[config.mk]
export PLATFORM = ihp-sg13g2
export DESIGN_NAME = qed_dup_generator
export DESIGN_NICKNAME = d
export VERILOG_FILES = /design/src/rtl/qed_dup_generator.sv
export SDC_FILE = /design/constraint.sdc
export NUM_CORES = 1
export LEC_CHECK = 0
export ABC_AREA = 1
export BUFFER_PORTS_ARGS = -buffer_cell sg13g2_buf_2
export CORE_ASPECT_RATIO = 1.5
export CORE_MARGIN = 25
export CORE_UTILIZATION = 50
export CTS_BUF_LIST = sg13g2_buf_4
export DETAILED_ROUTE_END_ITERATION = 6
export GPL_TIMING_DRIVEN = 0
export HOLD_SLACK_MARGIN = 0.05
export PLACE_DENSITY_LB_ADDON = 0.2
export SYNTH_ARGS = -nofsm -noshare
export SYNTH_HDL_FRONTEND = slang
export SYNTH_SLANG_ARGS = --single-unit
[constraint.sdc]
create_clock -name clk -period 1.8 [get_ports clk]
set_input_delay 0.09 -clock clk [delete_from_list [all_inputs] [get_ports clk]]
set_output_delay 0.09 -clock clk [all_outputs]
set_load 0.02 [all_outputs]
[src/rtl/qed_dup_generator.sv]
// qed_dup_generator
//   Instruction-side duplicator for EDDI-V QED. Sits between IFU buffer 0 and
//   the decoder. In ORIGINAL mode, fetched instructions pass through to the
//   decoder, and a register-remapped copy of each one is recorded in a FIFO.
//   The remap moves registers 0-15 to 16-31. In CHECK mode the IFU is stalled
//   and the recorded copies are replayed to the decoder in recording order.
//
// Ports
//   clk, rst             core clock, synchronous active-high reset
//   ena                  QED enable; 0 = pure pass-through, FIFO cleared
//   ifu_inst, ifu_vld    instruction from IFU buffer 0 and its valid
//   exec_dup             request to replay the recorded copies (CHECK mode)
//   dec_rdy              decoder takes the output register this cycle
//   ifu_stall            IFU must hold ifu_inst/ifu_vld
//   qed_ifu_instruction  registered instruction to the decoder
//   vld_inst             qed_ifu_instruction is valid
//   mode                 0 = original, 1 = replayed duplicate
//   dup_count            FIFO occupancy
//   illegal_inst         one-cycle pulse: accepted original used a reg >= 16
module qed_dup_generator #(
    parameter int unsigned DEPTH = 16,
    parameter int unsigned IW    = 33
) (
    input  logic                       clk,
    input  logic                       rst,
    input  logic                       ena,
    input  logic [IW-1:0]              ifu_inst,
    input  logic                       ifu_vld,
    input  logic                       exec_dup,
    input  logic                       dec_rdy,
    output logic                       ifu_stall,
    output logic [IW-1:0]              qed_ifu_instruction,
    output logic                       vld_inst,
    output logic                       mode,
    output logic [$clog2(DEPTH+1)-1:0] dup_count,
    output logic                       illegal_inst
);

    localparam int unsigned PW = $clog2(DEPTH);
    localparam int unsigned CW = $clog2(DEPTH + 1);

    localparam logic [31:0]   NopInst = 32'h0100_0000;
    localparam logic [PW-1:0] PtrOne  = PW'(1);
    localparam logic [CW-1:0] CntOne  = CW'(1);
    localparam logic [CW-1:0] CntFull = CW'(DEPTH);

    typedef enum logic {StOrig, StCheck} state_e;

    // Builds the duplicate of an original. Bits above 31 are sideband and are
    // never touched. Control transfers cannot be replayed, so they become NOPs.
    function automatic logic [IW-1:0] remap(input logic [IW-1:0] x);
        logic [IW-1:0] r;
        r = x;
        if (x[31:0] != NopInst) begin
            case (x[31:30])
                2'b00: begin
                    if (x[24:22] == 3'b100) begin
                        r[29] = 1'b1;            // SETHI: rd only
                    end else begin
                        r[31:0] = NopInst;       // branches
                    end
                end
                2'b01:   r[31:0] = NopInst;      // CALL
                default: begin
                    r[29] = 1'b1;                // rd
                    r[18] = 1'b1;                // rs1
                    if (!x[13]) begin
                        r[4] = 1'b1;             // rs2, register form only
                    end
                end
            endcase
        end
        return r;
    endfunction

    state_e          state_q, state_d;
    logic [PW-1:0]   wr_ptr_q, wr_ptr_d;
    logic [PW-1:0]   rd_ptr_q, rd_ptr_d;
    logic [CW-1:0]   count_q, count_d;
    logic [IW-1:0]   out_q, out_d;
    logic            vld_q, vld_d;
    logic            mode_q, mode_d;
    logic            illegal_q, illegal_d;
    logic [IW-1:0]   mem_q [DEPTH];

    logic            push;
    logic            accept;
    logic            inst_illegal;
    logic [CW-1:0]   count_next;
    logic [IW-1:0]   push_data;

    // An original that already uses the upper register half would collide
    // with its own duplicate.
    assign inst_illegal = ifu_inst[31] &&
                          (ifu_inst[29] || ifu_inst[18] || (!ifu_inst[13] && ifu_inst[4]));
    assign push_data    = remap(ifu_inst);

    always_comb begin
        state_d    = state_q;
        wr_ptr_d   = wr_ptr_q;
        rd_ptr_d   = rd_ptr_q;
        count_d    = count_q;
        out_d      = out_q;
        vld_d      = vld_q;
        mode_d     = mode_q;
        illegal_d  = 1'b0;
        push       = 1'b0;
        accept     = 1'b0;
        count_next = count_q;
        ifu_stall  = 1'b0;

        if (!ena) begin
            // Pass-through; any recorded or in-flight replay is dropped.
            ifu_stall = !dec_rdy;
            state_d   = StOrig;
            wr_ptr_d  = '0;
            rd_ptr_d  = '0;
            count_d   = '0;
            if (dec_rdy) begin
                vld_d = ifu_vld;
                if (ifu_vld) begin
                    out_d  = ifu_inst;
                    mode_d = 1'b0;
                end
            end
        end else begin
            case (state_q)
                StOrig: begin
                    ifu_stall = !dec_rdy || (count_q == CntFull);
                    if (dec_rdy) begin
                        accept = ifu_vld && (count_q != CntFull);
                        vld_d  = accept;
                        if (accept) begin
                            mode_d = 1'b0;
                            if (inst_illegal) begin
                                illegal_d = 1'b1;
                                out_d     = {ifu_inst[IW-1:32], NopInst};
                            end else begin
                                out_d      = ifu_inst;
                                push       = 1'b1;
                                wr_ptr_d   = wr_ptr_q + PtrOne;
                                count_next = count_q + CntOne;
                            end
                        end
                        count_d = count_next;
                        // Same-cycle accept and exec_dup: the push is counted first.
                        if ((exec_dup || (count_next == CntFull)) && (count_next != '0)) begin
                            state_d = StCheck;
                        end
                    end
                end
                StCheck: begin
                    ifu_stall = 1'b1;
                    if (dec_rdy) begin
                        out_d    = mem_q[rd_ptr_q];
                        vld_d    = 1'b1;
                        mode_d   = 1'b1;
                        rd_ptr_d = rd_ptr_q + PtrOne;
                        count_d  = count_q - CntOne;
                        if (count_q == CntOne) begin
                            state_d = StOrig;
                        end
                    end
                end
                default: state_d = StOrig;
            endcase
        end
    end

    always_ff @(posedge clk) begin
        if (rst) begin
            state_q   <= StOrig;
            wr_ptr_q  <= '0;
            rd_ptr_q  <= '0;
            count_q   <= '0;
            out_q     <= '0;
            vld_q     <= 1'b0;
            mode_q    <= 1'b0;
            illegal_q <= 1'b0;
        end else begin
            state_q   <= state_d;
            wr_ptr_q  <= wr_ptr_d;
            rd_ptr_q  <= rd_ptr_d;
            count_q   <= count_d;
            out_q     <= out_d;
            vld_q     <= vld_d;
            mode_q    <= mode_d;
            illegal_q <= illegal_d;
        end
    end

    // Storage needs no reset: occupancy and pointers define what is valid.
    always_ff @(posedge clk) begin
        if (push) begin
            mem_q[wr_ptr_q] <= push_data;
        end
    end

    assign qed_ifu_instruction = out_q;
    assign vld_inst            = vld_q;
    assign mode                = mode_q;
    assign dup_count           = count_q;
    assign illegal_inst        = illegal_q;

endmodule

# Yosys cells after proc, flatten, opt, wreduce, memory -nomap -nowiden
# Memories as Yosys holds them, arrays and structs flattened. A register that Yosys moved wholly into a read port is not among the register bits.
# Cells that the tools add are included.
# classes
eq_ne,10
bitwise_logic,5
muxes,56
add_sub_neg,4
n_reduce_logical,21
# ops
op,count
$mux W33,6
$pmux W33 S2,1
$mux W32,2
$mux W5,7
$ne A32 B25 Y1 const B,1
$mux W29,1
$pmux W13 S2,1
$mux W1,24
$pmux W10 S2,1
$pmux W1 S2,7
$eq A5 B5 Y1 const B,2
$pmux W5 S2,1
$add A4 B1 Y4 const B,2
$mux W4,2
$pmux W4 S2,1
$add A5 B1 Y5 const B,1
$eq A5 B1 Y1 const B,1
$ne A5 B5 Y1 const B,1
$not A1 Y1,5
$reduce_and A5 Y1,1
$reduce_bool A5 Y1,1
$reduce_or A5 Y1,1
$sub A5 B1 Y5 const B,1
$logic_and A1 B1 Y1,4
other kinds (14),21
# word_totals
in_bits,39
out_inout_bits,42
n_memories,1
ff_bits,50
elab_cells,105
ram_bits,528
# memory_table
memory,words,word_bits,rd,rd_ports_with_merged_regs,write_ports,line,text
mem_q,16,33,1,1,1,84,logic [IW-1:0] mem_q [DEPTH];

# Depth between registers and ports, before layout
# Gate-level depths: netlist of run 1.
# logic_depth
depth_word,15
depth_mapped,18
ltp_nobuf,14

# Worst setup path before layout of run 1
# No wires, ideal clock.
# synth_path
kind,register -> register
start,"register count_q[2], in the netlist dup_count[2]"
end,memory mem_q[1][14]
arrival_time_ns,1.362
slack_ns,0.309
n_path_buf,5
stages_incl_launch_ff,17
setup_ns,0.129
path_cell_list,dfrbpq_1 -> buf_8 -> nor2_2 -> nand3_1 -> nand2_2 -> nor2_2 -> inv_4 -> nor2_2 -> nand2_2 -> inv_2 -> nand3_1 -> buf_4 -> nor2b_2 -> buf_2 -> buf_8 -> buf_4 -> a21oi_1
# synth_between
elab_chain_len,8
# synth_rtl
item,line,text
from (decl),79,"logic [CW-1:0] count_q, count_d;"
from (signal assigned),184,count_q <= count_d;
$ne A5 B5 Y1,131,accept = ifu_vld && (count_q != CntFull);
$logic_and A1 B1 Y1,131,
$mux W1,133,if (accept) begin
$mux W1,130,if (dec_rdy) begin
$mux W1,127,case (state_q)
$mux W1,112,if (!ena) begin
$mux W1,194,if (push) begin
$mux W1 (not written as such),195,mem_q[wr_ptr_q] <= push_data;
to (decl),84,
# No other way between the ends.

==> results of run 1 <==
[cells in the mapped netlist (all sizes together)]
cell	number
a21o	12
a21oi	418
a221oi	2
a22oi	9
and2	2
buf	307
dfrbpq	582
inv	261
mux2	6
nand2	491
nand2b	100
nand3	248
nand3b	2
nand4	4
nor2	215
nor2b	18
nor3	20
nor4	5
o21ai	617
tiehi	1
xnor2	1
[what timing repair did]
| item | 4_1_cts | 5_1_grt |
|---|---|---|
| setup buffers | 38 | 88 |
| hold buffers | 45 | 1 |
| hold endpoints to repair | 194 | 3 |
| pin swaps | 45 | 85 |
| setup endpoints to repair | 561 | 505 |
| resized for setup | 605 | 382 |
[cell type report]
cell class                      count  area [um^2]
Buffer                            294         5160
Tie cell                          582         4224
Clock buffer                      129         1872
Fill cell                        4936        33700
Multi-Input combinational cell   2170        19290
Sequential cell                   582        28520
Timing Repair Buffer              515         9063
Clock inverter                     54        317.5
Inverter                          261         1450
[power by group]
part | total (mW) | internal (mW) | switching [mW]
combinational | 1.43 | 0.458 | 0.970
clock | 6.15 | 2.73 | 3.42
sequential | 17.6 | 17.5 | 0.113
total | 25.2 | 20.7 | 4.50
[routing by layer]
| metal | share of wire (%) | vias to the layer above | wire (um) | track usage, % |
|---|---|---|---|---|
| Metal1 | - | 13362 | - | - |
| Metal2 | 40 | 14317 | 80740 | 40.52 |
| Metal3 | 37 | 2733 | 74300 | 24.12 |
| Metal4 | 22 | 164 | 43750 | 9.459 |
| Metal5 | 0.73 | - | 1453 | 0.2697 |
[cell families after synthesis]
family,share of synthesized area [%]
compound gates,18.49
xor+xnor,0.02776
buf+inv,9.650
flops,54.52
mux,0.2082
other cells,0.01388
simple gates,17.09
[how the worst min path moves through the flow]
| stage | slack [ps] | cells past startpoint | end |
|---|---|---|---|
| floorplan | 200 | 2 | illegal_inst |
| global placement | 270 | 2 | mem_q[7][13] |
| detailed placement | 280 | 2 | mem_q[7][6] |
| CTS | 70 | 6 | mem_q[5][3] |
| global route | 70 | 6 | mem_q[5][3] |
| finish | 90 | 6 | mem_q[5][3] |
[through the flow]
stage / setup WS [ps] / std cells
floorplan: 309.2 / 3902
global placement: -538.8 / 3977
detailed placement: -1139 / 4248
CTS: -48.80 / 4506
global route: -134.4 / 4587
finish: -99.46 / 4587
[worst max-delay path: stages, from the launching register on]
cell	delay [ps]
dfrbpq_2	230
buf_4	120
inv_2	90
buf_4	140
buf_8	100
buf_2	160
buf_4	200
nand3_1	270
nand3_1	150
nand3_1	200
a21oi_1	120
[state kept, by name, indices dropped and copies added (netlist names), named ones only]
name and flops:
dup_count 5, illegal_inst 1, mem_q 528, mode 1
qed_ifu_instruction 33, rd_ptr_q 4, state_q 1, vld_inst 1
wr_ptr_q 4
[layout by cell type (no fill, tap or decap), drive strengths merged]
cell,count
nand3,248
a21o,12
xnor2,1
inv,315
buf,892
nor4,5
dfrbpq,582
nor2b,18
a22oi,9
tiehi,582
nand3b,2
a21oi,418
nor2,215
a221oi,2
nand2,491
and2,2
mux2,6
nor3,20
nand4,4
nand2b,100
dlygate4sd3,46
o21ai,617
==> impl_metrics.py, run 1 <==
metrics = {
    "sta": {
        "hold_ws_ps": 92.20,
        "setup_slack_ps": -99.46,
        "tightest_slew_ps": 570.7,
        "drv_fanout": 1,
        "post-route-min-period_ps": 1899,
        "slew_headroom_pct": 77.24,
        "hold_viol_final": 0,
        "max_freq_ghz": 0.5265,
        "rsz0062_at_grt": "true",
        "setup-violations-final": 12,
        "min_period_over_period_pct": 105.5,
        "fin_worst_skew_ps": 28.57,
        "setup-tns-final_ps": -200.3,
        "slew_violations": 0,
    },
    "logic_synthesis": {
        "syn_inst": 3321,
        "yosysSeqAreaShare_pct": 54.52,
        "netlist_area_mm2": 0.05229,
        "ys_ff_latch": 582,
        "ys_types": 30,
        "synth_top_cell_area_share_pct": 54.52,
        "ys_warn_count": 1,
        "syn_area_per_cell_um2": 15.75,
        "synth_top_area_cell": "dfrbpq_1",
        "synth_area_leaders": "dfrbpq_1 55%, o21ai_1 11%, a21oi_1 7.3%",
    },
    "finish": {
        "nNetsFinal": 4559,
        "drive_gt1_share_pct": 18.42,
        "finish.instance_area_mm2": 0.06990,
        "n_antenna_cell": 0,
        "syn2layout_area_growth_pct": 33.67,
        "post-route-util_pct": 67.47,
    },
    "place": {
        "gp_congestion": 0.5357,
        "io_buffers": 75,
        "placedInstanceArea_mm2": 0.05915,
        "dpl.hpwl_mm": 157.4,
    },
    "setup_path": {
        "cp-start-kind": "flip-flop",
        "arrival_ps": 2300,
        "rr_worst_depth": 10,
        "worstSetupEndpointType": "flip-flop",
        "path_class": "reg2reg",
        "worstPathRequired_ps": 2200,
        "critPathMaxFanout": 8,
        "r2r_slack_ps": -100,
        "rr_endpoint": "qed_ifu_instruction[1]",
        "endpoint": "qed_ifu_instruction[1]",
    },
    "drt": {
        "via_per_inst": 6.666,
        "vias": 30576,
        "first_pass_iters": 5,
        "drt_wl_total_mm": 200.2,
        "wl_per_cell_um": 43.65,
        "drcViolationCount": 0,
        "ant_nets": 0,
        "drtIter0Drc": 4076,
    },
    "cts": {
        "clock_path_buffers": 3,
        "clock-sinks": 582,
        "clk_pin_slew_worst_paths_ps": 50,
        "cts_buffers": 114,
        "cts_tree": "built",
        "clock_latency_ps": 550,
        "htree_levels": 4,
        "cts_root_buf": "buf_4",
    },
    "pwr": {
        "vdd_drop_max_uv": 9049,
        "power_density_mw_per_mm2": 359.9,
        "total_leakage_power_nw": 2644,
        "p_total_mw": 25.16,
    },
    "outcome": {
        "violations": "fanout limit, setup timing",
        "status": "finished, violations left",
    },
    "global_route": {
        "antenna_found_initial": 0,
        "grt.total_usage_pct": 17.93,
        "first_global_vias": 27476,
        "grt-ovfl-total": 0,
        "grt_pass1_wl_mm": 260.0,
        "grt_max_degree": 17,
    },
    "floorplan": {
        "die_y_um": 446.1,
        "coreArea_mm2": 0.1036,
        "ios": 81,
        "die_w_um": 314.0,
        "die_area_mm2": 0.1401,
        "initial_utilization_pct": 50.48,
        "rows": 104,
        "nWellTaps": 0,
    },
    "hold_path": {
        "hold_class": "in2reg",
        "hold_start": "ifu_inst[31]",
    },
    "job": {
        "cap_violations": 0,
    },
}
No activity file was read; power rests on OpenSTA's default activity.
==> run 2, diff against run 1 <==
--- a/config.mk
+++ b/config.mk
@@ -9,7 +9,7 @@
 export BUFFER_PORTS_ARGS = -buffer_cell sg13g2_buf_2
 export CORE_ASPECT_RATIO = 1.5
 export CORE_MARGIN = 25
-export CORE_UTILIZATION = 50
+export CORE_UTILIZATION = 60
 export CTS_BUF_LIST = sg13g2_buf_4
 export DETAILED_ROUTE_END_ITERATION = 6
 export GPL_TIMING_DRIVEN = 0
==> impl_metrics.py, run 2 (synthesis gave the netlist of run 1 again) <==
metrics = {
    "outcome": {
        "status": "finished, violations left",
        "violations": "fanout limit, setup timing",
    },
    "place": {
        "pre_cts_ws_ps": -1124,
        "io_buffers": 75,
        "gp_congestion": 0.6404,
        "dpl.hpwl_mm": 151.8,
        "placedInstanceArea_mm2": 0.05915,
    },
    "sta": {
        "slew_violations": 0,
        "post-route-min-period_ps": 2091,
        "setup_slack_ps": -291.1,
        "rsz0062_at_grt": "true",
        "setup-violations-final": 544,
        "hold_viol_final": 0,
        "slew_headroom_pct": 73.50,
        "max_freq_ghz": 0.4782,
        "tightest_slew_ps": 664.4,
        "min_period_over_period_pct": 116.2,
        "drv_fanout": 1,
        "fin_worst_skew_ps": 54.24,
    },
    "drt": {
        "first_pass_iters": 6,
        "vias": 36118,
        "wl_metal2_mm": 84.26,
        "drcViolationCount": 0,
        "via_per_inst": 7.784,
        "wl_per_cell_um": 51.77,
        "drtIter0Drc": 6047,
        "drt_wl_total_mm": 240.2,
        "metal3_length_mm": 79.22,
        "dr_wl_metal4_mm": 69.11,
        "ant_nets": 0,
    },
    "setup_path": {
        "rr_worst_depth": 18,
        "critPathMaxFanout": 8,
        "path_class": "reg2reg",
        "rr_endpoint": "mem_q[3][8]",
        "r2r_slack_ps": -290,
        "arrival_ps": 2420,
        "worstPathRequired_ps": 2130,
        "worstSetupEndpointType": "flip-flop",
        "cp-start-kind": "flip-flop",
        "reg2reg_from": "dup_count[1]",
    },
    "pwr": {
        "total_leakage_power_nw": 1639,
        "vdd_drop_max_uv": 10320,
        "power_density_mw_per_mm2": 346.2,
    },
    "global_route": {
        "first_global_vias": 27993,
        "antenna_found_initial": 0,
        "grt_max_degree": 17,
        "grt.total_usage_pct": 21.05,
        "grt-ovfl-total": 0,
        "grt_pass1_wl_mm": 265.3,
    },
    "cts": {
        "clock_latency_ps": 560,
        "clock_path_buffers": 3,
        "cts_tree": "built",
        "cts_root_buf": "buf_4",
        "clk_pin_slew_worst_paths_ps": 70,
        "cts_buffers": 111,
        "clock-sinks": 582,
        "htree_levels": 4,
    },
    "finish": {
        "ff_latch_area_mm2": 0.02852,
        "final_common_cell": "o21ai_1",
        "largest_reg_flops": 528,
        "finish.instance_area_mm2": 0.07298,
        "nNetsFinal": 4613,
        "regMostFlops": "mem_q",
        "n_antenna_cell": 0,
        "syn2layout_area_growth_pct": 39.57,
        "drive_gt1_share_pct": 20.28,
        "multi_input_area_mm2": 0.01965,
        "fillers": 2464,
        "layout_common_cells": "617 x o21ai_1, 582 x tiehi, 576 x dfrbpq_1",
    },
    "hold_path": {
        "hold_class": "in2reg",
        "hold_depth": 6,
        "hold_start": "ifu_inst[31]",
        "holdPathEnd": "mem_q[9][8]",
    },
    "floorplan": {
        "nWellTaps": 0,
        "ios": 81,
        "die_w_um": 291.0,
        "rows": 95,
        "coreArea_mm2": 0.08636,
        "initial_utilization_pct": 60.55,
        "die_area_mm2": 0.1198,
        "die_y_um": 411.6,
    },
    "job": {
        "cap_violations": 0,
    },
}
-- run 2: where the power goes --
part | switching, mW | internal (mW) | total (mW)
clock network | 3.70 | 2.45 | 6.16
logic | 1.06 | 0.461 | 1.52
registers | 0.137 | 17.4 | 17.6
-- run 2: routing by layer --
layer	part of all wire, %	global-route usage (%)	vias to the layer above
Metal4	29	13.14	1081
Metal1	-	-	13473
Metal2	35	45.71	16280
Metal5	3.2	0.5045	-
Metal3	33	27.92	5284
-- run 2: worst max path at each step --
stage | end | depth (start not counted) | slack [ps] | startpoint
after CTS | qed_ifu_instruction[29] | 12 | -20 | flip-flop
final | mem_q[3][8] | 18 | -290 | dup_count[1]
after detailed placement | qed_ifu_instruction[10] | 13 | -1120 | flip-flop
after global routing | mem_q[3][8] | 18 | -350 | dup_count[2]
after floorplan | mem_q[1][14] | 16 | 310 | dup_count[2]
after global placement | qed_ifu_instruction[7] | 9 | -580 | flip-flop
-- run 2: layout make-up --
type                            instances  area share, %
Buffer                                290          7.776
Clock buffer                          113          2.247
Clock inverter                         66         0.5494
Inverter                              261          1.986
Multi-Input combinational cell       2170          26.93
Sequential cell                       582          39.08
Tie cell                              582          5.788
Timing Repair Buffer                  576          15.64
-- run 2: repair_timing --
| action | CTS | global route |
|---|---|---|
| setup buffers | 60 | 137 |
| pin swaps | 41 | 97 |
| hold buffers | 43 | 0 |
| setup endpoints to repair | 546 | 542 |
| gates resized for setup | 594 | 582 |
| hold endpoints to repair | 190 | 0 |
-- run 2: stage by stage --
stage / instances / utilization [%] / TNS, ps / power [mW] / hold slack [ps]
6_report: 4640 / 84.51 / -56910 / 25.26 / 145.7
5_1_grt: 4640 / 84.51 / -95590 / 25.49 / 117.5
4_1_cts: 4519 / 76.17 / -37.90 / 24.38 / 102.3
3_5_place_dp: 4248 / 68.50 / -349690 / 18.91 / 278.7
3_3_place_gp: 3977 / 66.22 / -11550 / 18.84 / 274.5
2_1_floorplan: 3902 / - / 0 / 18.49 / 196.0
-- run 2: worst max-delay path: stages (launching register included) --
cell and delay, ps:
dfrbpq_2 210, buf_8 80, nor2_2 40, nand3_1 80, nand2_2 80, nor2_2 80, buf_2 100, inv_4 30
nor2_2 80, nand2_2 100, buf_1 100, nor3_2 100, buf_8 120, nand2_2 90, buf_8 130, buf_16 90
buf_16 80, buf_16 80, o21ai_1 190
